File: src/rtl/uart_pkg.sv
// Shared constants for the UART transmit peripheral:
// register offsets, STATUS bit positions and FSM state encoding.
package uart_pkg;

    localparam logic [1:0] REG_DATA   = 2'd0;
    localparam logic [1:0] REG_STATUS = 2'd1;
    localparam logic [1:0] REG_DIV    = 2'd2;
    localparam logic [1:0] REG_CTRL   = 2'd3;

    localparam int ST_FULL  = 0;
    localparam int ST_EMPTY = 1;
    localparam int ST_BUSY  = 2;
    localparam int ST_OVF   = 3;
    localparam int ST_CNT   = 4;

    typedef enum logic [1:0] {
        S_IDLE  = 2'd0,
        S_START = 2'd1,
        S_DATA  = 2'd2,
        S_STOP  = 2'd3
    } tx_state_e;

    // A zero divisor would never finish a bit, so it is stored as 1.
    function automatic logic [15:0] div_sanitize(input logic [15:0] v);
        return (v == 16'd0) ? 16'd1 : v;
    endfunction

endpackage

File: src/rtl/sync_fifo.sv
// Single-clock FIFO with occupancy count; a push at full is
// accepted only when a pop frees a slot on the same edge.
module sync_fifo #(
    parameter int WIDTH = 8,
    parameter int DEPTH = 8
) (
    input  logic                       clk,
    input  logic                       rst,
    input  logic                       push,
    input  logic                       pop,
    input  logic [WIDTH-1:0]           wdata,
    output logic [WIDTH-1:0]           rdata,
    output logic                       full,
    output logic                       empty,
    output logic [$clog2(DEPTH):0]     count
);

    localparam int AW = $clog2(DEPTH);

    logic [WIDTH-1:0] mem_q [DEPTH];
    logic [AW-1:0]    wr_ptr_q, wr_ptr_d;
    logic [AW-1:0]    rd_ptr_q, rd_ptr_d;
    logic [AW:0]      count_q, count_d;
    logic             do_push, do_pop;

    assign full  = (count_q == (AW+1)'(DEPTH));
    assign empty = (count_q == '0);
    assign count = count_q;
    assign rdata = mem_q[rd_ptr_q];

    assign do_pop  = pop & ~empty;
    assign do_push = push & (~full | do_pop);

    always_comb begin
        wr_ptr_d = wr_ptr_q;
        rd_ptr_d = rd_ptr_q;
        count_d  = count_q;
        if (do_push) begin
            wr_ptr_d = wr_ptr_q + AW'(1);
        end
        if (do_pop) begin
            rd_ptr_d = rd_ptr_q + AW'(1);
        end
        if (do_push && !do_pop) begin
            count_d = count_q + (AW+1)'(1);
        end else if (do_pop && !do_push) begin
            count_d = count_q - (AW+1)'(1);
        end
    end

    always_ff @(posedge clk or posedge rst) begin
        if (rst) begin
            wr_ptr_q <= '0;
            rd_ptr_q <= '0;
            count_q  <= '0;
        end else begin
            wr_ptr_q <= wr_ptr_d;
            rd_ptr_q <= rd_ptr_d;
            count_q  <= count_d;
        end
    end

    always_ff @(posedge clk) begin
        if (do_push) begin
            mem_q[wr_ptr_q] <= wdata;
        end
    end

endmodule

File: src/rtl/uart_tx_periph.sv
// Memory-mapped 8N1 UART transmitter: register file, FIFO,
// baud counter and frame FSM.
module uart_tx_periph
    import uart_pkg::*;
#(
    parameter int CLK_DIV    = 434,
    parameter int FIFO_DEPTH = 8
) (
    input  logic        CLK,
    input  logic        RST,
    input  logic        CS,
    input  logic        WE,
    input  logic [31:0] ADDR,
    input  logic [31:0] dataBus_Write,
    output logic [31:0] dataBus_Read,
    output logic        TX,
    output logic        IRQ
);

    localparam int AW = $clog2(FIFO_DEPTH);

    logic        wr, rd;
    logic [1:0]  a;
    logic        push, pop;
    logic        full, empty;
    logic [7:0]  head;
    logic [AW:0] fifo_count;
    logic        ovf_set;
    logic        busy;
    logic [31:0] status_w;

    logic [31:0] rdata_q, rdata_d;
    logic [15:0] div_q, div_d;
    logic        ctrl_q, ctrl_d;
    logic        ovf_q, ovf_d;

    tx_state_e   state_q, state_d;
    logic [15:0] baud_q, baud_d;
    logic [2:0]  bit_q, bit_d;
    logic [7:0]  shift_q, shift_d;
    logic [15:0] div_act_q, div_act_d;
    logic        tx_q, tx_d;
    logic        baud_done;

    logic        unused_ok;
    assign unused_ok = ^{ADDR[31:2], dataBus_Write[31:16]};

    assign wr   = CS & WE;
    assign rd   = CS & ~WE;
    assign a    = ADDR[1:0];
    assign push = wr && (a == REG_DATA);
    assign ovf_set = push & full & ~pop;
    assign busy = (state_q != S_IDLE);

    sync_fifo #(
        .WIDTH (8),
        .DEPTH (FIFO_DEPTH)
    ) u_fifo (
        .clk   (CLK),
        .rst   (RST),
        .push  (push),
        .pop   (pop),
        .wdata (dataBus_Write[7:0]),
        .rdata (head),
        .full  (full),
        .empty (empty),
        .count (fifo_count)
    );

    always_comb begin
        status_w = '0;
        status_w[ST_FULL]  = full;
        status_w[ST_EMPTY] = empty;
        status_w[ST_BUSY]  = busy;
        status_w[ST_OVF]   = ovf_q;
        status_w[ST_CNT +: 4] = 4'(fifo_count);
    end

    always_comb begin
        rdata_d = rdata_q;
        div_d   = div_q;
        ctrl_d  = ctrl_q;
        ovf_d   = ovf_q;
        if (wr && a == REG_DIV) begin
            div_d = div_sanitize(dataBus_Write[15:0]);
        end
        if (wr && a == REG_CTRL) begin
            ctrl_d = dataBus_Write[0];
        end
        if (rd) begin
            unique case (a)
                REG_DATA:   rdata_d = '0;
                REG_STATUS: rdata_d = status_w;
                REG_DIV:    rdata_d = {16'd0, div_q};
                REG_CTRL:   rdata_d = {31'd0, ctrl_q};
            endcase
        end
        // Set beats clear when both land on the same edge.
        if (ovf_set) begin
            ovf_d = 1'b1;
        end else if (rd && a == REG_STATUS) begin
            ovf_d = 1'b0;
        end
    end

    assign baud_done = (baud_q == div_act_q - 16'd1);

    always_comb begin
        state_d   = state_q;
        baud_d    = baud_q;
        bit_d     = bit_q;
        shift_d   = shift_q;
        div_act_d = div_act_q;
        tx_d      = tx_q;
        pop       = 1'b0;
        unique case (state_q)
            S_IDLE: begin
                tx_d = 1'b1;
                if (!empty) begin
                    pop       = 1'b1;
                    shift_d   = head;
                    div_act_d = div_q;
                    baud_d    = '0;
                    tx_d      = 1'b0;
                    state_d   = S_START;
                end
            end
            S_START: begin
                if (baud_done) begin
                    baud_d  = '0;
                    bit_d   = '0;
                    tx_d    = shift_q[0];
                    shift_d = shift_q >> 1;
                    state_d = S_DATA;
                end else begin
                    baud_d = baud_q + 16'd1;
                end
            end
            S_DATA: begin
                if (baud_done) begin
                    baud_d = '0;
                    if (bit_q == 3'd7) begin
                        tx_d    = 1'b1;
                        state_d = S_STOP;
                    end else begin
                        bit_d   = bit_q + 3'd1;
                        tx_d    = shift_q[0];
                        shift_d = shift_q >> 1;
                    end
                end else begin
                    baud_d = baud_q + 16'd1;
                end
            end
            S_STOP: begin
                if (baud_done) begin
                    baud_d = '0;
                    if (!empty) begin
                        pop       = 1'b1;
                        shift_d   = head;
                        div_act_d = div_q;
                        tx_d      = 1'b0;
                        state_d   = S_START;
                    end else begin
                        tx_d    = 1'b1;
                        state_d = S_IDLE;
                    end
                end else begin
                    baud_d = baud_q + 16'd1;
                end
            end
        endcase
    end

    always_ff @(posedge CLK or posedge RST) begin
        if (RST) begin
            rdata_q   <= '0;
            div_q     <= 16'(CLK_DIV);
            ctrl_q    <= 1'b0;
            ovf_q     <= 1'b0;
            state_q   <= S_IDLE;
            baud_q    <= '0;
            bit_q     <= '0;
            shift_q   <= '0;
            div_act_q <= 16'(CLK_DIV);
            tx_q      <= 1'b1;
        end else begin
            rdata_q   <= rdata_d;
            div_q     <= div_d;
            ctrl_q    <= ctrl_d;
            ovf_q     <= ovf_d;
            state_q   <= state_d;
            baud_q    <= baud_d;
            bit_q     <= bit_d;
            shift_q   <= shift_d;
            div_act_q <= div_act_d;
            tx_q      <= tx_d;
        end
    end

    assign dataBus_Read = rdata_q;
    assign TX  = tx_q;
    assign IRQ = ctrl_q & empty;

endmodule
File: config.mk
export PLATFORM = ihp-sg13g2
export DESIGN_NAME = uart_tx_periph
export DESIGN_NICKNAME = d
export VERILOG_FILES = /design/src/rtl/uart_pkg.sv /design/src/rtl/sync_fifo.sv /design/src/rtl/uart_tx_periph.sv
export SDC_FILE = /design/constraint.sdc
export NUM_CORES = 1
export LEC_CHECK = 0
export ABC_AREA = 1
export BUFFER_PORTS_ARGS = -buffer_cell sg13g2_buf_1
export CORE_MARGIN = 25
export CORE_UTILIZATION = 58
export CTS_CLUSTER_DIAMETER = 200
export DETAILED_ROUTE_END_ITERATION = 10
export PLACE_DENSITY_LB_ADDON = 0.1
export SYNTH_ARGS = -nofsm -noshare
export SYNTH_HDL_FRONTEND = slang
export SYNTH_HIERARCHICAL = 1
export SYNTH_SLANG_ARGS = --single-unit
File: constraint.sdc
create_clock -name CLK -period 3.18 [get_ports CLK]
set_clock_uncertainty 0.05 [all_clocks]
set_input_delay 0.636 -clock CLK [delete_from_list [all_inputs] [get_ports CLK]]
set_output_delay 0.636 -clock CLK [all_outputs]
set_load 0.02 [all_outputs]
File: ihp-sg13g2_excerpts/config.mk
# Some lines of ihp-sg13g2/config.mk
# A value set with ?= is a default, which the design's own settings replace.
export DONT_USE_CELLS += \
sg13g2_lgcp_1 \
sg13g2_sighold \
sg13g2_slgcp_1 \
sg13g2_dfrbp_2
export IO_PLACER_V ?= Metal2
export IO_PLACER_H ?= Metal3
export CORE_MARGIN ?= 17.5
export PLACE_DENSITY ?= 0.65
export MIN_ROUTING_LAYER    ?= Metal2
export MAX_ROUTING_LAYER    ?= Metal5
File: ihp-sg13g2_excerpts/tech.lef
# Some lines of ihp-sg13g2/lef/sg13g2_tech.lef
LAYER Metal1
  TYPE ROUTING ;
  DIRECTION HORIZONTAL ;
  PITCH 0.42 ;
  WIDTH 0.16 ;
END Metal1
LAYER Metal2
  TYPE ROUTING ;
  DIRECTION VERTICAL ;
  PITCH 0.48 ;
  WIDTH 0.20 ;
END Metal2
LAYER Metal3
  TYPE ROUTING ;
  DIRECTION HORIZONTAL ;
  PITCH 0.42 ;
  WIDTH 0.20 ;
END Metal3
LAYER Metal4
  TYPE ROUTING ;
  DIRECTION VERTICAL ;
  PITCH 0.48 ;
  WIDTH 0.20 ;
END Metal4
LAYER Metal5
  TYPE ROUTING ;
  DIRECTION HORIZONTAL ;
  PITCH 0.42 ;
  WIDTH 0.20 ;
END Metal5
# Some lines of ihp-sg13g2/lef/sg13g2_stdcell.lef
SITE CoreSite
  CLASS CORE ;
  SIZE 0.48 BY 3.78 ;
END CoreSite
File: ihp-sg13g2_excerpts/setRC.tcl
# Some lines of ihp-sg13g2/setRC.tcl
# Resistance in kohm and capacitance in pF, per um of wire. Final timing uses extracted values instead.
set_layer_rc -layer Metal2 -resistance 2.53519E-03 -capacitance 1.69121E-04
set_layer_rc -layer Metal3 -resistance 1.54329E-03 -capacitance 1.82832E-04
set_layer_rc -layer Metal4 -resistance 6.31424E-04 -capacitance 1.66454E-04
set_layer_rc -layer Metal5 -resistance 6.84051E-04 -capacitance 8.57431E-05
set_wire_rc -signal -resistance 2.07259E-03 -capacitance 1.73072E-04
set_wire_rc -clock -resistance 2.48603E-03 -capacitance 1.44812E-04
File: ihp-sg13g2_excerpts/cells.lib
/* Parts of the Liberty data used for synthesis and timing (excerpt, values as in the source). It
   holds, for a selection of cell families, the type with the most instances after synthesis of the
   first run. It also covers part of the worst setup path after layout of the first run. Some of
   that path's arcs have their delay table, with only the index points near the path's slews and
   loads. Other cells, attributes and tables are omitted. */
/* ihp-sg13g2/lib/sg13g2_stdcell_typ_1p20V_25C.lib */
library (sg13g2_stdcell_typ_1p20V_25C) {
  delay_model : table_lookup;
  capacitive_load_unit (1,pf);
  leakage_power_unit : "1pW";
  time_unit : "1ns";
  voltage_unit : "1V";
  input_threshold_pct_fall : 50;
  input_threshold_pct_rise : 50;
  nom_temperature : 25;
  nom_voltage : 1.2;
  output_threshold_pct_fall : 50;
  output_threshold_pct_rise : 50;
  slew_lower_threshold_pct_fall : 20;
  slew_lower_threshold_pct_rise : 20;
  slew_upper_threshold_pct_fall : 80;
  slew_upper_threshold_pct_rise : 80;
  operating_conditions (sg13g2_stdcell_typ_1p20V_25C) {
    process : 1;
    temperature : 25;
    voltage : 1.2;
  }
  lu_table_template (TIMING_DELAY_7x7ds1) {
    variable_1 : input_net_transition;
    variable_2 : total_output_net_capacitance;
  }
  cell (sg13g2_buf_1) {
    area : 7.2576;
    pin (X) {
      direction : "output";
      function : "A";
      timing () {
        related_pin : "A";
        timing_sense : positive_unate;
        timing_type : combinational;
        cell_fall (TIMING_DELAY_7x7ds1) {
          index_1 ("0.0966, 0.174, 0.3294");
          index_2 ("0.001, 0.0234, 0.039, 0.0648");
          values ( \
            "0.0854813, 0.142136, 0.177085, 0.234525", \
            "0.105421, 0.163464, 0.198522, 0.256115", \
            "0.132725, 0.194589, 0.229552, 0.287209" \
          );
        }
      }
    }
    pin (A) {
      direction : "input";
      capacitance : 0.00226339;
      rise_capacitance : 0.00229273;
      fall_capacitance : 0.00223405;
    }
  }
  cell (sg13g2_dfrbpq_1) {
    area : 48.9888;
    cell_leakage_power : 510.516;
    pin (Q) {
      direction : "output";
      function : "IQ";
      timing () {
        related_pin : "CLK";
        timing_sense : non_unate;
        timing_type : rising_edge;
        cell_rise (TIMING_DELAY_7x7ds1) {
          index_1 ("0.0186, 0.0966");
          index_2 ("0.0234, 0.039");
          values ( \
            "0.221556, 0.264872", \
            "0.259702, 0.303134" \
          );
        }
      }
    }
    pin (CLK) {
      direction : "input";
      capacitance : 0.00276968;
      rise_capacitance : 0.00296935;
      fall_capacitance : 0.00253673;
    }
    pin (D) {
      direction : "input";
      capacitance : 0.00141962;
      rise_capacitance : 0.00140953;
      fall_capacitance : 0.00142972;
    }
    pin (RESET_B) {
      direction : "input";
      capacitance : 0.00508666;
      rise_capacitance : 0.00509659;
      fall_capacitance : 0.00507838;
    }
    ff (IQ,IQN) {
      clear : "RESET_B'";
      clocked_on : "CLK";
      next_state : "D";
    }
  }
  cell (sg13g2_inv_1) {
    area : 5.4432;
    cell_leakage_power : 63.0032;
    pin (Y) {
      direction : "output";
      function : "!(A)";
      timing () {
        related_pin : "A";
        timing_sense : negative_unate;
        timing_type : combinational;
        cell_fall (TIMING_DELAY_7x7ds1) {
          index_1 ("0.0186, 0.0966");
          index_2 ("0.001, 0.0234");
          values ( \
            "0.0198838, 0.0721482", \
            "0.0396842, 0.11785" \
          );
        }
      }
    }
    pin (A) {
      direction : "input";
      capacitance : 0.00286745;
      rise_capacitance : 0.0029192;
      fall_capacitance : 0.00281571;
    }
  }
  cell (sg13g2_nand2_1) {
    area : 7.2576;
    cell_leakage_power : 81.2456;
    pin (Y) {
      direction : "output";
      function : "!(A*B)";
    }
    pin (A) {
      direction : "input";
      capacitance : 0.00288593;
      rise_capacitance : 0.00292764;
      fall_capacitance : 0.00284422;
    }
    pin (B) {
      direction : "input";
      capacitance : 0.00297812;
      rise_capacitance : 0.00309603;
      fall_capacitance : 0.0028602;
    }
  }
  cell (sg13g2_nor2b_2) {
    area : 12.7008;
    pin (Y) {
      direction : "output";
      function : "!(A+!B_N)";
      timing () {
        related_pin : "B_N";
        timing_sense : positive_unate;
        timing_type : combinational;
        cell_rise (TIMING_DELAY_7x7ds1) {
          index_1 ("0.0186, 0.0966, 0.174, 0.3294");
          index_2 ("0.001, 0.0468, 0.078");
          values ( \
            "0.0785573, 0.213982, 0.30378", \
            "0.116584, 0.252127, 0.34221", \
            "0.14183, 0.278166, 0.368214", \
            "0.178896, 0.316831, 0.406917" \
          );
        }
      }
    }
    pin (A) {
      direction : "input";
      capacitance : 0.00567165;
      rise_capacitance : 0.00582798;
      fall_capacitance : 0.00551533;
    }
    pin (B_N) {
      direction : "input";
      capacitance : 0.00268047;
      rise_capacitance : 0.00272502;
      fall_capacitance : 0.00263592;
    }
  }
  cell (sg13g2_o21ai_1) {
    area : 9.072;
    cell_leakage_power : 126.64;
    pin (Y) {
      direction : "output";
      function : "!((A1+A2)*B1)";
    }
    pin (A1) {
      direction : "input";
      capacitance : 0.00337155;
      rise_capacitance : 0.00346418;
      fall_capacitance : 0.00327892;
    }
    pin (A2) {
      direction : "input";
      capacitance : 0.0033406;
      rise_capacitance : 0.00352754;
      fall_capacitance : 0.00315366;
    }
    pin (B1) {
      direction : "input";
      capacitance : 0.00320963;
      rise_capacitance : 0.00329962;
      fall_capacitance : 0.00311964;
    }
  }
  cell (sg13g2_xnor2_1) {
    area : 14.5152;
    pin (Y) {
      direction : "output";
      function : "!(A^B)";
      timing () {
        related_pin : "B";
        timing_sense : non_unate;
        timing_type : combinational;
        cell_rise (TIMING_DELAY_7x7ds1) {
          index_1 ("0.174, 0.3294");
          index_2 ("0.001, 0.0234");
          values ( \
            "0.0931871, 0.250497", \
            "0.117208, 0.310498" \
          );
        }
      }
    }
    pin (A) {
      direction : "input";
      capacitance : 0.00562179;
      rise_capacitance : 0.00565498;
      fall_capacitance : 0.0055886;
    }
    pin (B) {
      direction : "input";
      capacitance : 0.00508831;
      rise_capacitance : 0.00510961;
      fall_capacitance : 0.00506701;
    }
  }
}
* Yosys cells after proc, flatten, opt, wreduce, memory -nomap -nowiden
Memory sizes are Yosys's and may differ from the RTL's. Cells that the tools add are included. W data, S select, Z words.
Storage, ports and cells: flip-flop bits (word level) 106, RAM bits 64, output and inout port bits 34, word-level logic and storage cells 111, memories 1
Memories:
- u_fifo.mem_q | words 8, width 8, read ports 1, clocked after Yosys merged registers in 0, wr ports 1, line sync_fifo.sv:20 | logic [WIDTH-1:0] mem_q [DEPTH];
Operators by class: $add $sub $neg 7, eq/ne operators 15, mux-type cells 40, bitwise logic cells 12, reduce and logical (&&, ||, !) cells 23
Operators by type and width (number):
- $pmux W32 S4 | 1
- $mux W16 | 5
- $pmux W16 S2 | 2
- $mux W8 | 5
- $pmux W8 S4 | 1
- $add A16 B1 Y16 const B | 1
- $eq A16 B16 Y1 | 1
- $logic_not A16 Y1 | 1
- $sub A16 B1 Y16 const B | 1
- $mux W1 | 12
- $ne A2 B2 Y1 const B | 6
- $mux W2 | 5
- $reduce_bool A2 Y1 | 5
- $add A3 B1 Y3 const B | 3
- $mux W3 | 3
- $eq A2 B2 Y1 const B | 4
- $mux W4 | 2
- $pmux W2 S4 | 1
- $reduce_and A4 Y1 | 2
- $and A1 B1 Y1 | 7
- $logic_and A1 B1 Y1 | 6
- $pmux W3 S2 | 1
- $reduce_and A5 Y1 | 1
- $add A4 B1 Y4 const B | 1
- 14 further kinds | 20

* Longest topological paths before layout
Gate-level depths: netlist of the first run.
depth after elaboration 11, gate-level depth with buffers 35, depth with buffers taken out 32

* Hierarchy
The synthesis of the first run kept the hierarchy.
Modules (own cells, without submodules):
- uart_tx_periph | instances 1, cells an instance 507, area each 7727.2 um^2, sequential area each 3919.1 um^2
- sync_fifo | instances 1, cells an instance 387, area each 6380.9 um^2, sequential area each 3625.2 um^2

* Worst setup path after synthesis of the first run
Ideal clock, no wire load.
path type reg2reg, start point register div_act_q[1], end point memory u_fifo.mem_q[5][0], setup time 0.126 ns, data arrival time 2.651 ns, required time 3.004 ns, path slack 0.353 ns, stages on the path, launching flop included 24, path buffers 4, cell sequence dfrbpq_1 > inv_2 > nor3_2 > nand4_1 > nor3_2 > nand3_1 > nor3_2 > nand4_1 > xnor2_1 > nor2b_2 > nand2_2 > nand2_2 > buf_8 > nand2_2 > buf_8 > buf_16 > inv_1 > inv_1 > nand3_1 > nand2_2 > nor4_2 > buf_8 > nand2_2 > o21ai_1
Between the ends: longest elaborated chain between the ends 9
RTL lines:
- from (decl) | line uart_tx_periph.sv:41 | logic [15:0] div_act_q, div_act_d;
- from (signal assigned) | line uart_tx_periph.sv:184 | div_act_q <= 16'(CLK_DIV);
- from (signal assigned) | line uart_tx_periph.sv:195 | div_act_q <= div_act_d;
- $sub A16 B1 Y16 | line uart_tx_periph.sv:106 | assign baud_done = (baud_q == div_act_q - 16'd1);
- $eq A16 B16 Y1 | line uart_tx_periph.sv:106
- $mux W1 | line uart_tx_periph.sv:155 | if (baud_done) begin
- $pmux W1 S2 | line uart_tx_periph.sv:116 | unique case (state_q)
- via pop | line uart_tx_periph.sv:24 | logic push, pop;
- $and A1 B1 Y1 | line sync_fifo.sv:31 | assign do_pop = pop & ~empty;
- $or A1 B1 Y1 | line sync_fifo.sv:32 | assign do_push = push & (~full | do_pop);
- $and A1 B1 Y1 | line sync_fifo.sv:32
- $mux W1 | line sync_fifo.sv:64 | if (do_push) begin
- $mux W1 (not written as such) | line sync_fifo.sv:65 | mem_q[wr_ptr_q] <= wdata;
- to (decl) | line sync_fifo.sv:20
The timed path passes the listed nets, and every way through them passes these cells.

* Worst setup path after layout of the first run
start point register div_act_q[1], end point memory u_fifo.mem_q[7][1]
The elaborated chain is that of the path after synthesis.

* Use of the excerpt's cells after synthesis of the first run
Instances and area:
- nand2_1 | number 163, area of all instances 1183.0 um^2
- dfrbpq_1 | number 154, area of all instances 7544.3 um^2
- o21ai_1 | number 97, area of all instances 880.0 um^2
- inv_1 | number 96, area of all instances 522.5 um^2
- buf_1 | number 32, area of all instances 232.2 um^2
- xnor2_1 | number 30, area of all instances 435.5 um^2
- nor2b_2 | number 4, area of all instances 50.8 um^2
- types not in the excerpt (28) | number 318, area of all instances 3259.8 um^2
- total | number 894, area of all instances 14108.1 um^2

* Cell delays on the worst setup path of the routed design of the first run
With extracted wires. A load is pins plus wire; the timer also models wire resistance, so a delay can differ from the table's value at that load.
Launch: path type reg2reg, clock arrival at the launching flip-flop 0.3676 ns
Arcs:
- dfrbpq_1 | timing arc CLK -> Q, edge in and out rise -> rise, wire delay to the input 0.0000 ns, input transition 0.0255 ns, fanout 5, output load 0.0280 pF, cell delay 0.2375 ns, arrival at the output 0.6051 ns
- inv_2 | timing arc A -> Y, edge in and out rise -> fall, wire delay to the input 0.0003 ns, input transition 0.1193 ns, fanout 1, output load 0.0066 pF, cell delay 0.0479 ns, arrival at the output 0.6533 ns
- nor3_2 | timing arc C -> Y, edge in and out fall -> rise, wire delay to the input 0.0001 ns, input transition 0.0322 ns, fanout 3, output load 0.0126 pF, cell delay 0.1029 ns, arrival at the output 0.7563 ns
- nand4_1 | timing arc A -> Y, edge in and out rise -> fall, wire delay to the input 0.0001 ns, input transition 0.1141 ns, fanout 2, output load 0.0100 pF, cell delay 0.1640 ns, arrival at the output 0.9204 ns
- nor3_2 | timing arc C -> Y, edge in and out fall -> rise, wire delay to the input 0.0001 ns, input transition 0.1497 ns, fanout 3, output load 0.0159 pF, cell delay 0.1523 ns, arrival at the output 1.0729 ns
- nand3_1 | timing arc B -> Y, edge in and out rise -> fall, wire delay to the input 0.0002 ns, input transition 0.1446 ns, fanout 1, output load 0.0053 pF, cell delay 0.1190 ns, arrival at the output 1.1920 ns
- buf_4 | timing arc A -> X, edge in and out fall -> fall, wire delay to the input 0.0001 ns, input transition 0.0793 ns, fanout 4, output load 0.0187 pF, cell delay 0.1039 ns, arrival at the output 1.2960 ns
- nor3_2 | timing arc C -> Y, edge in and out fall -> rise, wire delay to the input 0.0002 ns, input transition 0.0303 ns, fanout 3, output load 0.0146 pF, cell delay 0.1116 ns, arrival at the output 1.4078 ns
- nand4_1 | timing arc A -> Y, edge in and out rise -> fall, wire delay to the input 0.0003 ns, input transition 0.1244 ns, fanout 3, output load 0.0140 pF, cell delay 0.2014 ns, arrival at the output 1.6094 ns
- xnor2_1 | timing arc B -> Y, edge in and out fall -> rise, wire delay to the input 0.0002 ns, input transition 0.1910 ns, fanout 2, output load 0.0065 pF, cell delay 0.1355 ns, arrival at the output 1.7452 ns
- nor2b_2 | timing arc B_N -> Y, edge in and out rise -> rise, wire delay to the input 0.0000 ns, input transition 0.1066 ns, fanout 2, output load 0.0152 pF, cell delay 0.1620 ns, arrival at the output 1.9072 ns
- nand2_2 | timing arc B -> Y, edge in and out rise -> fall, wire delay to the input 0.0002 ns, input transition 0.0800 ns, fanout 4, output load 0.0224 pF, cell delay 0.1036 ns, arrival at the output 2.0109 ns
- nand2_2 | timing arc A -> Y, edge in and out fall -> rise, wire delay to the input 0.0003 ns, input transition 0.0858 ns, fanout 2, output load 0.0218 pF, cell delay 0.0756 ns, arrival at the output 2.0868 ns
- nand2_2 | timing arc A -> Y, edge in and out rise -> fall, wire delay to the input 0.0006 ns, input transition 0.0686 ns, fanout 2, output load 0.0068 pF, cell delay 0.0556 ns, arrival at the output 2.1430 ns
- inv_1 | timing arc A -> Y, edge in and out fall -> rise, wire delay to the input 0.0000 ns, input transition 0.0501 ns, fanout 2, output load 0.0117 pF, cell delay 0.0635 ns, arrival at the output 2.2066 ns
- inv_1 | timing arc A -> Y, edge in and out rise -> fall, wire delay to the input 0.0001 ns, input transition 0.0590 ns, fanout 1, output load 0.0039 pF, cell delay 0.0388 ns, arrival at the output 2.2454 ns
- nand3_1 | timing arc C -> Y, edge in and out fall -> rise, wire delay to the input 0.0000 ns, input transition 0.0256 ns, fanout 2, output load 0.0106 pF, cell delay 0.0623 ns, arrival at the output 2.3078 ns
- nand2_2 | timing arc A -> Y, edge in and out rise -> fall, wire delay to the input 0.0001 ns, input transition 0.0614 ns, fanout 5, output load 0.0351 pF, cell delay 0.1222 ns, arrival at the output 2.4301 ns
- buf_1 | timing arc A -> X, edge in and out fall -> fall, wire delay to the input 0.0006 ns, input transition 0.1598 ns, fanout 5, output load 0.0254 pF, cell delay 0.1638 ns, arrival at the output 2.5945 ns
- nor3_2 | timing arc C -> Y, edge in and out fall -> rise, wire delay to the input 0.0002 ns, input transition 0.0858 ns, fanout 2, output load 0.0143 pF, cell delay 0.1278 ns, arrival at the output 2.7225 ns
- buf_1 | timing arc A -> X, edge in and out rise -> rise, wire delay to the input 0.0003 ns, input transition 0.1275 ns, fanout 8, output load 0.0396 pF, cell delay 0.2023 ns, arrival at the output 2.9251 ns
- nand2_1 | timing arc A -> Y, edge in and out rise -> fall, wire delay to the input 0.0012 ns, input transition 0.1666 ns, fanout 1, output load 0.0075 pF, cell delay 0.1032 ns, arrival at the output 3.0296 ns
- o21ai_1 | timing arc B1 -> Y, edge in and out fall -> rise, wire delay to the input 0.0001 ns, input transition 0.0768 ns, fanout 1, output load 0.0021 pF, cell delay 0.0486 ns, arrival at the output 3.0783 ns
End of the path: data arrival time 3.0783 ns, required time 3.3678 ns, path slack 0.2895 ns

==> results of run 1 <==
[final timing paths]
| check | slack (ns) | endpoint | cells past startpoint | from |
|---|---|---|---|---|
| setup reg to reg | 0.29 | u_fifo/mem_q[7][1] | 22 | div_act_q[1] |
| setup / recovery | 0.29 | u_fifo/mem_q[7][1] | 22 | div_act_q[1] |
| hold / removal | 0.23 | dataBus_Read[12] | 2 | dataBus_Read[12] |
| min in group asynchronous | 0.48 | u_fifo/count[1] | 2 | RST |
| hold reg to reg | 0.23 | dataBus_Read[12] | 2 | dataBus_Read[12] |
| max in group asynchronous | 1.76 | div_q[8] | 5 | RST |
[state kept, by name (all words and copies together) (netlist names)]
| register | flops |
|---|---|
| TX | 1 |
| baud_q | 16 |
| bit_q | 3 |
| ctrl_q | 1 |
| dataBus_Read | 16 |
| div_act_q | 16 |
| div_q | 16 |
| ovf_q | 1 |
| shift_q | 8 |
| state_q | 2 |
| u_fifo/count | 4 |
| u_fifo/mem_q | 64 |
| u_fifo/rd_ptr_q | 3 |
| u_fifo/wr_ptr_q | 3 |
[cell type report]
class | count | area [um^2] | area share
Inverter | 99 | 552 | 0.0335
Sequential cell | 154 | 7540 | 0.458
Multi-Input combinational cell | 591 | 5500 | 0.334
Clock inverter | 6 | 32.7 | 0.00198
Timing Repair Buffer | 102 | 764 | 0.0463
Tie cell | 80 | 581 | 0.0352
Clock buffer | 49 | 1500 | 0.0913
[placed cells by master, fill, tap and decap left out, types with 6 or more instances in the layout]
cell and n:
nor3_1 9, a21oi_1 49, a221oi_1 12, buf_8 33
nor2b_1 10, buf_16 16, buf_1 98, o21ai_1 97
nand2_2 35, inv_1 102, nand3_1 42, dfrbpq_1 154
nor2_1 70, a22oi_1 17, nor3_2 6, tiehi 64
mux2_1 11, tielo 16, nand2_1 163, nor2_2 8
xnor2_1 30, nand4_1 7
[worst register-to-register path: stages, from the launching register on]
cell	delay (ns)
dfrbpq_1	0.24
inv_2	0.05
nor3_2	0.10
nand4_1	0.16
nor3_2	0.15
nand3_1	0.12
buf_4	0.10
nor3_2	0.11
nand4_1	0.20
xnor2_1	0.14
nor2b_2	0.16
nand2_2	0.10
nand2_2	0.08
nand2_2	0.06
inv_1	0.06
inv_1	0.04
nand3_1	0.06
nand2_2	0.12
buf_1	0.16
nor3_2	0.13
buf_1	0.20
nand2_1	0.10
o21ai_1	0.05
[power groups by stage]
stage / clock (uW) / sequential, uW / combinational (uW)
6_report: 2150 / 3320 / 560
5_1_grt: 2260 / 3350 / 631
4_1_cts: 2170 / 3320 / 555
3_5_place_dp: 0 / 3340 / 550
3_3_place_gp: 0 / 3330 / 530
2_1_floorplan: 0 / 3310 / 399
[routing by layer]
layer	up-vias	track usage
Metal5	-	0
Metal4	0	0.00209
Metal3	195	0.120
Metal2	2836	0.227
Metal1	3318	-
[kinds of logic after synthesis]
group / after synthesis
AND/OR/NAND/NOR: 370
AO/OA/AOI/OAI: 177
flip-flops: 154
XOR/XNOR: 33
other: 2
multiplexers: 11
buffers and inverters: 147
[stage by stage]
stage / hold slack (ns) / instance area, um^2 / std cells / total power [uW]
CTS: 0.238 / 16400 / 1077 / 6040
global route: 0.250 / 16500 / 1081 / 6250
global placement: 0.226 / 14900 / 1022 / 3860
floorplan: 0.216 / 14700 / 972 / 3700
detailed placement: 0.230 / 14900 / 1022 / 3890
finish: 0.234 / 16500 / 1081 / 6030
==> reports/results.tsv, run 1 <==
stage	metric	value	unit
outcome	status	finished, violations left	
outcome	violations	max-fanout violations	
final_layout	final_core_util	0.701	
cts	clk_latency	0.37	ns
power_and_ir_drop	p_int	4870	uW
logic_synthesis	synth_top_flop_cell	dfrbpq_1	
sta	setup_tns	0	ns
sta	final-max-slew-violation-count	0	
floorplanning	nWellTaps	0	
power_and_ir_drop	clkPwrFrac	0.357	
cts	htree_levels	5	
final_layout	layout.nets	1145	
floorplanning	core	23500	um^2
cts	hold_buffers	0	
global_route	grt_antenna_before_repair	0	
global_route	grt_pass1_vias	6309	
placement	hpwl	19900	um
drt	metal3_length	10500	um
cts	cts-root-buf	buf_8	
logic_synthesis	synth_compound_area_frac	0.121	
floorplanning	die_h	206	um
drt	metal2_length	14400	um
power_and_ir_drop	peakVddDrop	5.96	mV
critical_path	crit_buf_inv	6	
drt	final_antenna_net_count	0	
sta	period_minus_slack	2.89	ns
drt	wl	26200	um
sta	hold_violations	0	
critical_path	cp_top_family	simple AND/OR/NAND/NOR gates	
critical_path	worstPathArrival	3.08	ns
power_and_ir_drop	p_per_area	366	nW/um^2
final_layout	area_delta_synth_final	16.8	%
cts	clock_path_buffers	3	
floorplanning	boundaryPins	102	
placement	dp_slack	0.106	ns
floorplanning	die_area	42400	um^2
floorplanning	die_w	206	um
power_and_ir_drop	p_comb_frac	0.093	
drt	vias	6349	
logic_synthesis	yosys-top-cells-area	dfrbpq_1 (53%), nand2_1 (8.4%), o21ai_1 (6.2%)	
drt	drt_first_iter_violations	423	
logic_synthesis	syn_area_per_cell	15.8	um^2
logic_synthesis	synth_top_cells_by_count	nand2_1 (163), dfrbpq_1 (154), o21ai_1 (97), inv_1 (96), nor2_1 (70)	
worst_hold_path	min-delay-path-class	reg2reg	
cts	cts_setup_buffers	0	
critical_path	critical_path_peak_fanout	8	
sta	timing.slew.headroom	0.855	
power_and_ir_drop	p_leak	0.537	uW
placement	port_buffers	39	
critical_path	slowest_stage	dfrbpq_1	
drt	post_drt_wl_per_cell	24.2	um
drt	dr_wl_metal4	1210	um
sta	timing.final.crit_share	0.909	
global_route	grt_first_pass_wirelength	41100	um
drt	viasPerCell	5.87	
logic_synthesis	synthMuxAreaShare	0.0141	
power_and_ir_drop	power_switching	1170	uW
critical_path	cp-start-kind	register	
cts	cts_resized	0	
logic_synthesis	ys_types	35	
logic_synthesis	ys_ff_latch	154	
sta	drv_fanout	1	
global_route	grt_overflow	0	
cts	cts_sinks	154	
drt	drcViolationCount	0	
final_layout	layout-drive-gt1-share	0.104	
power_and_ir_drop	pwr-share-seq	0.550	
power_and_ir_drop	sw_frac_of_total	0.193	
cts	cts_made_buffers	49	
global_route	track_usage	0.0840	
logic_synthesis	synthSimpleGateAreaFrac	0.221	
sta	setup_violations	0	
logic_synthesis	synth_top_cell_area_share	0.535	
logic_synthesis	syn_inst	894	
cts	path_clk_slew	0.03	ns
logic_synthesis	yosysWarnings	4	
critical_path	worstPathRequired	3.37	ns
logic_synthesis	seq_area_frac_synth	0.535	
drt	route.top_layer_used	Metal4	
cts	cts_tree	built	
placement	gp_congestion	0.525	
sta	fin_ws	0.290	ns
final_layout	fill_cells	1125	
critical_path	critPathKind	reg2reg	
logic_synthesis	synth_comb_area_leader	simple AND/OR/NAND/NOR gates	
critical_path	cp-end-kind	register	
logic_synthesis	yosys.area.top_type	dfrbpq_1	
critical_path	cpPeakStageDelay	0.24	ns
global_route	grt_max_degree	17	
critical_path	crit_chain	inv_2, nor3_2, nand4_1, nor3_2, nand3_1, buf_4, nor3_2, nand4_1, xnor2_1, nor2b_2, nand2_2, nand2_2, nand2_2, inv_1, inv_1, nand3_1, nand2_2, buf_1, nor3_2, buf_1, nand2_1, o21ai_1	
final_layout	diodes	0	
logic_synthesis	synth_area	14100	um^2
drt	first_pass_iters	4	
sta	timing.fmax	346	MHz
sta	tightest_slew	0.364	ns
floorplanning	rows	40	
job	max-cap-violations	0	
logic_synthesis	synth.most_common_cell	nand2_1	
sta	rsz0062_at_grt	no	
floorplanning	start_util	0.600	
logic_synthesis	synth_xor_area_frac	0.0340	
Note: power is estimated with default switching activity, not from simulation.
==> run 2: changes to the inputs <==
- ABC_AREA: 1 -> unset
==> run 2 against run 1 <==
  * The flow still finishes with violations (max-fanout violations)
  * Cell area shrank 0.78%
  * Die area shrank 0.33%
  * Register-to-register slack gained 0.12 ns
  * Clock power is essentially flat
  * Sequential share of layout area grew 0.36 points
  * Combinational power shrank 9.6%
  * Highest routed layer unchanged
  * Worst setup slack gained 0.12 ns
  * Global-route usage shrank 0.66 points
  * Synthesized cell count shrank 25%
==> reports/results.tsv, run 2 <==
stage	metric	value	unit	change
cts	cts_setup_buffers	0		unchanged
logic_synthesis	synth_area	14000	um^2	-0.44%
drt	post_drt_wl_per_cell	28.2	um	+16%
floorplanning	nWellTaps	0		unchanged
outcome	violations	max-fanout violations		
cts	cts-root-buf	buf_8		
sta	timing.final.crit_share	0.870		-0.0386
sta	rsz0062_at_grt	no		
final_layout	diodes	0		unchanged
logic_synthesis	synth_xor_area_frac	0.0320		-0.00192
cts	htree_levels	5		unchanged
logic_synthesis	synth_top_cells_by_count	dfrbpq_1 (154), mux2_1 (120), buf_1 (40), nand2_1 (37), inv_1 (34)		
sta	fin_ws	0.412	ns	+0.123 ns
power_and_ir_drop	peakVddDrop	4.38	mV	-27%
final_layout	layout.nets	914		-20%
logic_synthesis	synth.most_common_cell	dfrbpq_1		
drt	drcViolationCount	0		unchanged
drt	vias	5350		-16%
worst_hold_path	min-delay-path-class	reg2reg		
sta	period_minus_slack	2.77	ns	-0.123 ns
critical_path	cp-end-kind	register		
logic_synthesis	synth_top_cell_area_share	0.537		+0.00235
global_route	grt_first_pass_wirelength	38000	um	-7.6%
cts	cts_tree	built		
floorplanning	die_area	42300	um^2	-0.33%
cts	clock_path_buffers	3		unchanged
critical_path	critPathKind	reg2reg		
cts	path_clk_slew	0.02	ns	about the same
logic_synthesis	synth_comb_area_leader	multiplexers		
placement	port_buffers	39		unchanged
floorplanning	boundaryPins	102		unchanged
logic_synthesis	yosys.area.top_type	dfrbpq_1		
logic_synthesis	synth_compound_area_frac	0.0518		-0.0696
critical_path	cp-start-kind	register		
drt	final_antenna_net_count	0		unchanged
job	max-cap-violations	0		unchanged
final_layout	regMostFlops	u_fifo/mem_q		
critical_path	critical_path_peak_fanout	8		unchanged
final_layout	final_cell_mix	dfrbpq_1 (154), mux2_1 (120), buf_1 (97)		
floorplanning	die_h	206	um	-0.17%
sta	tightest_slew	0.401	ns	+0.0362 ns
placement	dp.cells	795		-22%
floorplanning	die_w	206	um	-0.17%
cts	cts_made_buffers	49		unchanged
floorplanning	start_util	0.599		-0.000774
sta	timing.slew.headroom	0.840		-0.0145
placement	hpwl	17800	um	-10%
sta	setup_violations	0		unchanged
floorplanning	rows	40		unchanged
drt	first_pass_iters	4		unchanged
logic_synthesis	syn_area_per_cell	20.9	um^2	+32%
sta	setup_tns	0	ns	unchanged
logic_synthesis	seq_area_frac_synth	0.537		+0.00235
final_layout	largest_reg_flops	64		unchanged
final_layout	area_delta_synth_final	16.4	%	
global_route	grt_pass1_vias	5575		-12%
floorplanning	core	23400	um^2	-0.31%
logic_synthesis	synthMuxAreaShare	0.198		+0.184
final_layout	layout-drive-gt1-share	0.0741		-0.0295
cts	hold_buffers	0		unchanged
logic_synthesis	yosys-top-cells-area	dfrbpq_1 (54%), mux2_1 (16%), mux4_1 (4.3%)		
sta	timing.fmax	361	MHz	+4.4%
drt	viasPerCell	6.29		+7.2%
logic_synthesis	ys_ff_latch	154		unchanged
critical_path	worstPathArrival	2.96	ns	-0.12 ns
global_route	grt_overflow	0		unchanged
final_layout	instances_no_fill	850		-21%
cts	cts_resized	0		unchanged
power_and_ir_drop	p_leak	0.555	uW	+3.4%
logic_synthesis	syn_inst	672		-25%
sta	final-max-slew-violation-count	0		unchanged
placement	gp_congestion	0.554		+5.5%
logic_synthesis	ys_types	36		+2.9%
final_layout	final_core_util	0.698		-0.00333
global_route	track_usage	0.0774		-0.00661
logic_synthesis	synth_top_flop_cell	dfrbpq_1		
sta	hold_violations	0		unchanged
drt	drt_first_iter_violations	286		-32%
sta	drv_fanout	1		unchanged
logic_synthesis	synthSimpleGateAreaFrac	0.128		-0.0928
global_route	grt_antenna_before_repair	0		unchanged
cts	cts_sinks	154		unchanged
outcome	status	finished, violations left		
drt	wl	23900	um	-8.4%
logic_synthesis	yosysWarnings	4		unchanged
power_and_ir_drop	p_per_area	366	nW/um^2	about the same
global_route	grt_max_degree	17		unchanged
critical_path	worstPathRequired	3.38	ns	about the same
placement	dp_slack	0.388	ns	+0.282 ns
cts	clk_latency	0.37	ns	about the same
final_layout	mostFrequentLayoutCell	dfrbpq_1		
==> run 2: worst paths after layout <==
path,depth (start not counted),end,slack [ns],start
setup / recovery,12,u_fifo/mem_q[4][0],0.41,div_act_q[1]
hold reg to reg,1,u_fifo/rd_ptr_q[2],0.23,u_fifo/rd_ptr_q[2]
min in group asynchronous,2,u_fifo/count[0],0.55,RST
setup reg to reg,12,u_fifo/mem_q[4][0],0.41,div_act_q[1]
hold / removal,1,u_fifo/rd_ptr_q[2],0.23,u_fifo/rd_ptr_q[2]
max in group asynchronous,5,dataBus_Read[6],1.77,RST
==> run 2: report_power, final <==
| group | internal (uW) | switching, uW | total (uW) |
|---|---|---|---|
| combinational | 281 | 225 | 506 |
| clock | 1500 | 648 | 2140 |
| sequential | 3170 | 172 | 3340 |
| total | 4940 | 1040 | 5990 |
==> run 2: area by class of cell <==
type | count | area [um^2]
sequential | 154 | 7540
fill | 1023 | 7090
multi-input combinational | 427 | 5760
clock buffer | 49 | 1500
timing repair buffer | 100 | 746
tie | 80 | 581
inverter | 34 | 185
clock inverter | 6 | 32.7
==> run 2: cells by family after synthesis <==
| logic type | after synthesis |
|---|---|
| AND/OR/NAND/NOR | 187 |
| flip-flops | 154 |
| multiplexers | 136 |
| buffers and inverters | 89 |
| AO/OA/AOI/OAI | 73 |
| XOR/XNOR | 31 |
| other | 2 |
==> run 2: critical path, stage by stage, from the launching register on <==
cell      delay, ns
dfrbpq_1       0.22
nor2b_1        0.17
nand3_1        0.32
nor4_1         0.24
nor4_1         0.11
nor4_1         0.17
nand3_1        0.17
a21oi_2        0.22
nor4_2         0.16
buf_1          0.15
nor4_2         0.13
buf_1          0.31
mux2_1         0.23
==> run 2: metal layers <==
layer / up-vias / part of all wire / GRT usage / routed length, um
Metal1: 2788 / - / - / -
Metal2: 2462 / 0.54 / 0.194 / 12800
Metal3: 100 / 0.45 / 0.123 / 10700
Metal4: 0 / 0.015 / 0 / 370
Metal5: - / 0 / 0 / 0
==> run 2: per-stage QoR <==
| step | power [uW] | instance area [um^2] | hold slack (ns) |
|---|---|---|---|
| floorplan | 3720 | 14600 | 0.220 |
| global placement | 3830 | 14800 | 0.220 |
| finish | 5990 | 16400 | 0.231 |
| global route | 6180 | 16400 | 0.245 |
| CTS | 6010 | 16400 | 0.230 |
| detailed placement | 3860 | 14800 | 0.221 |
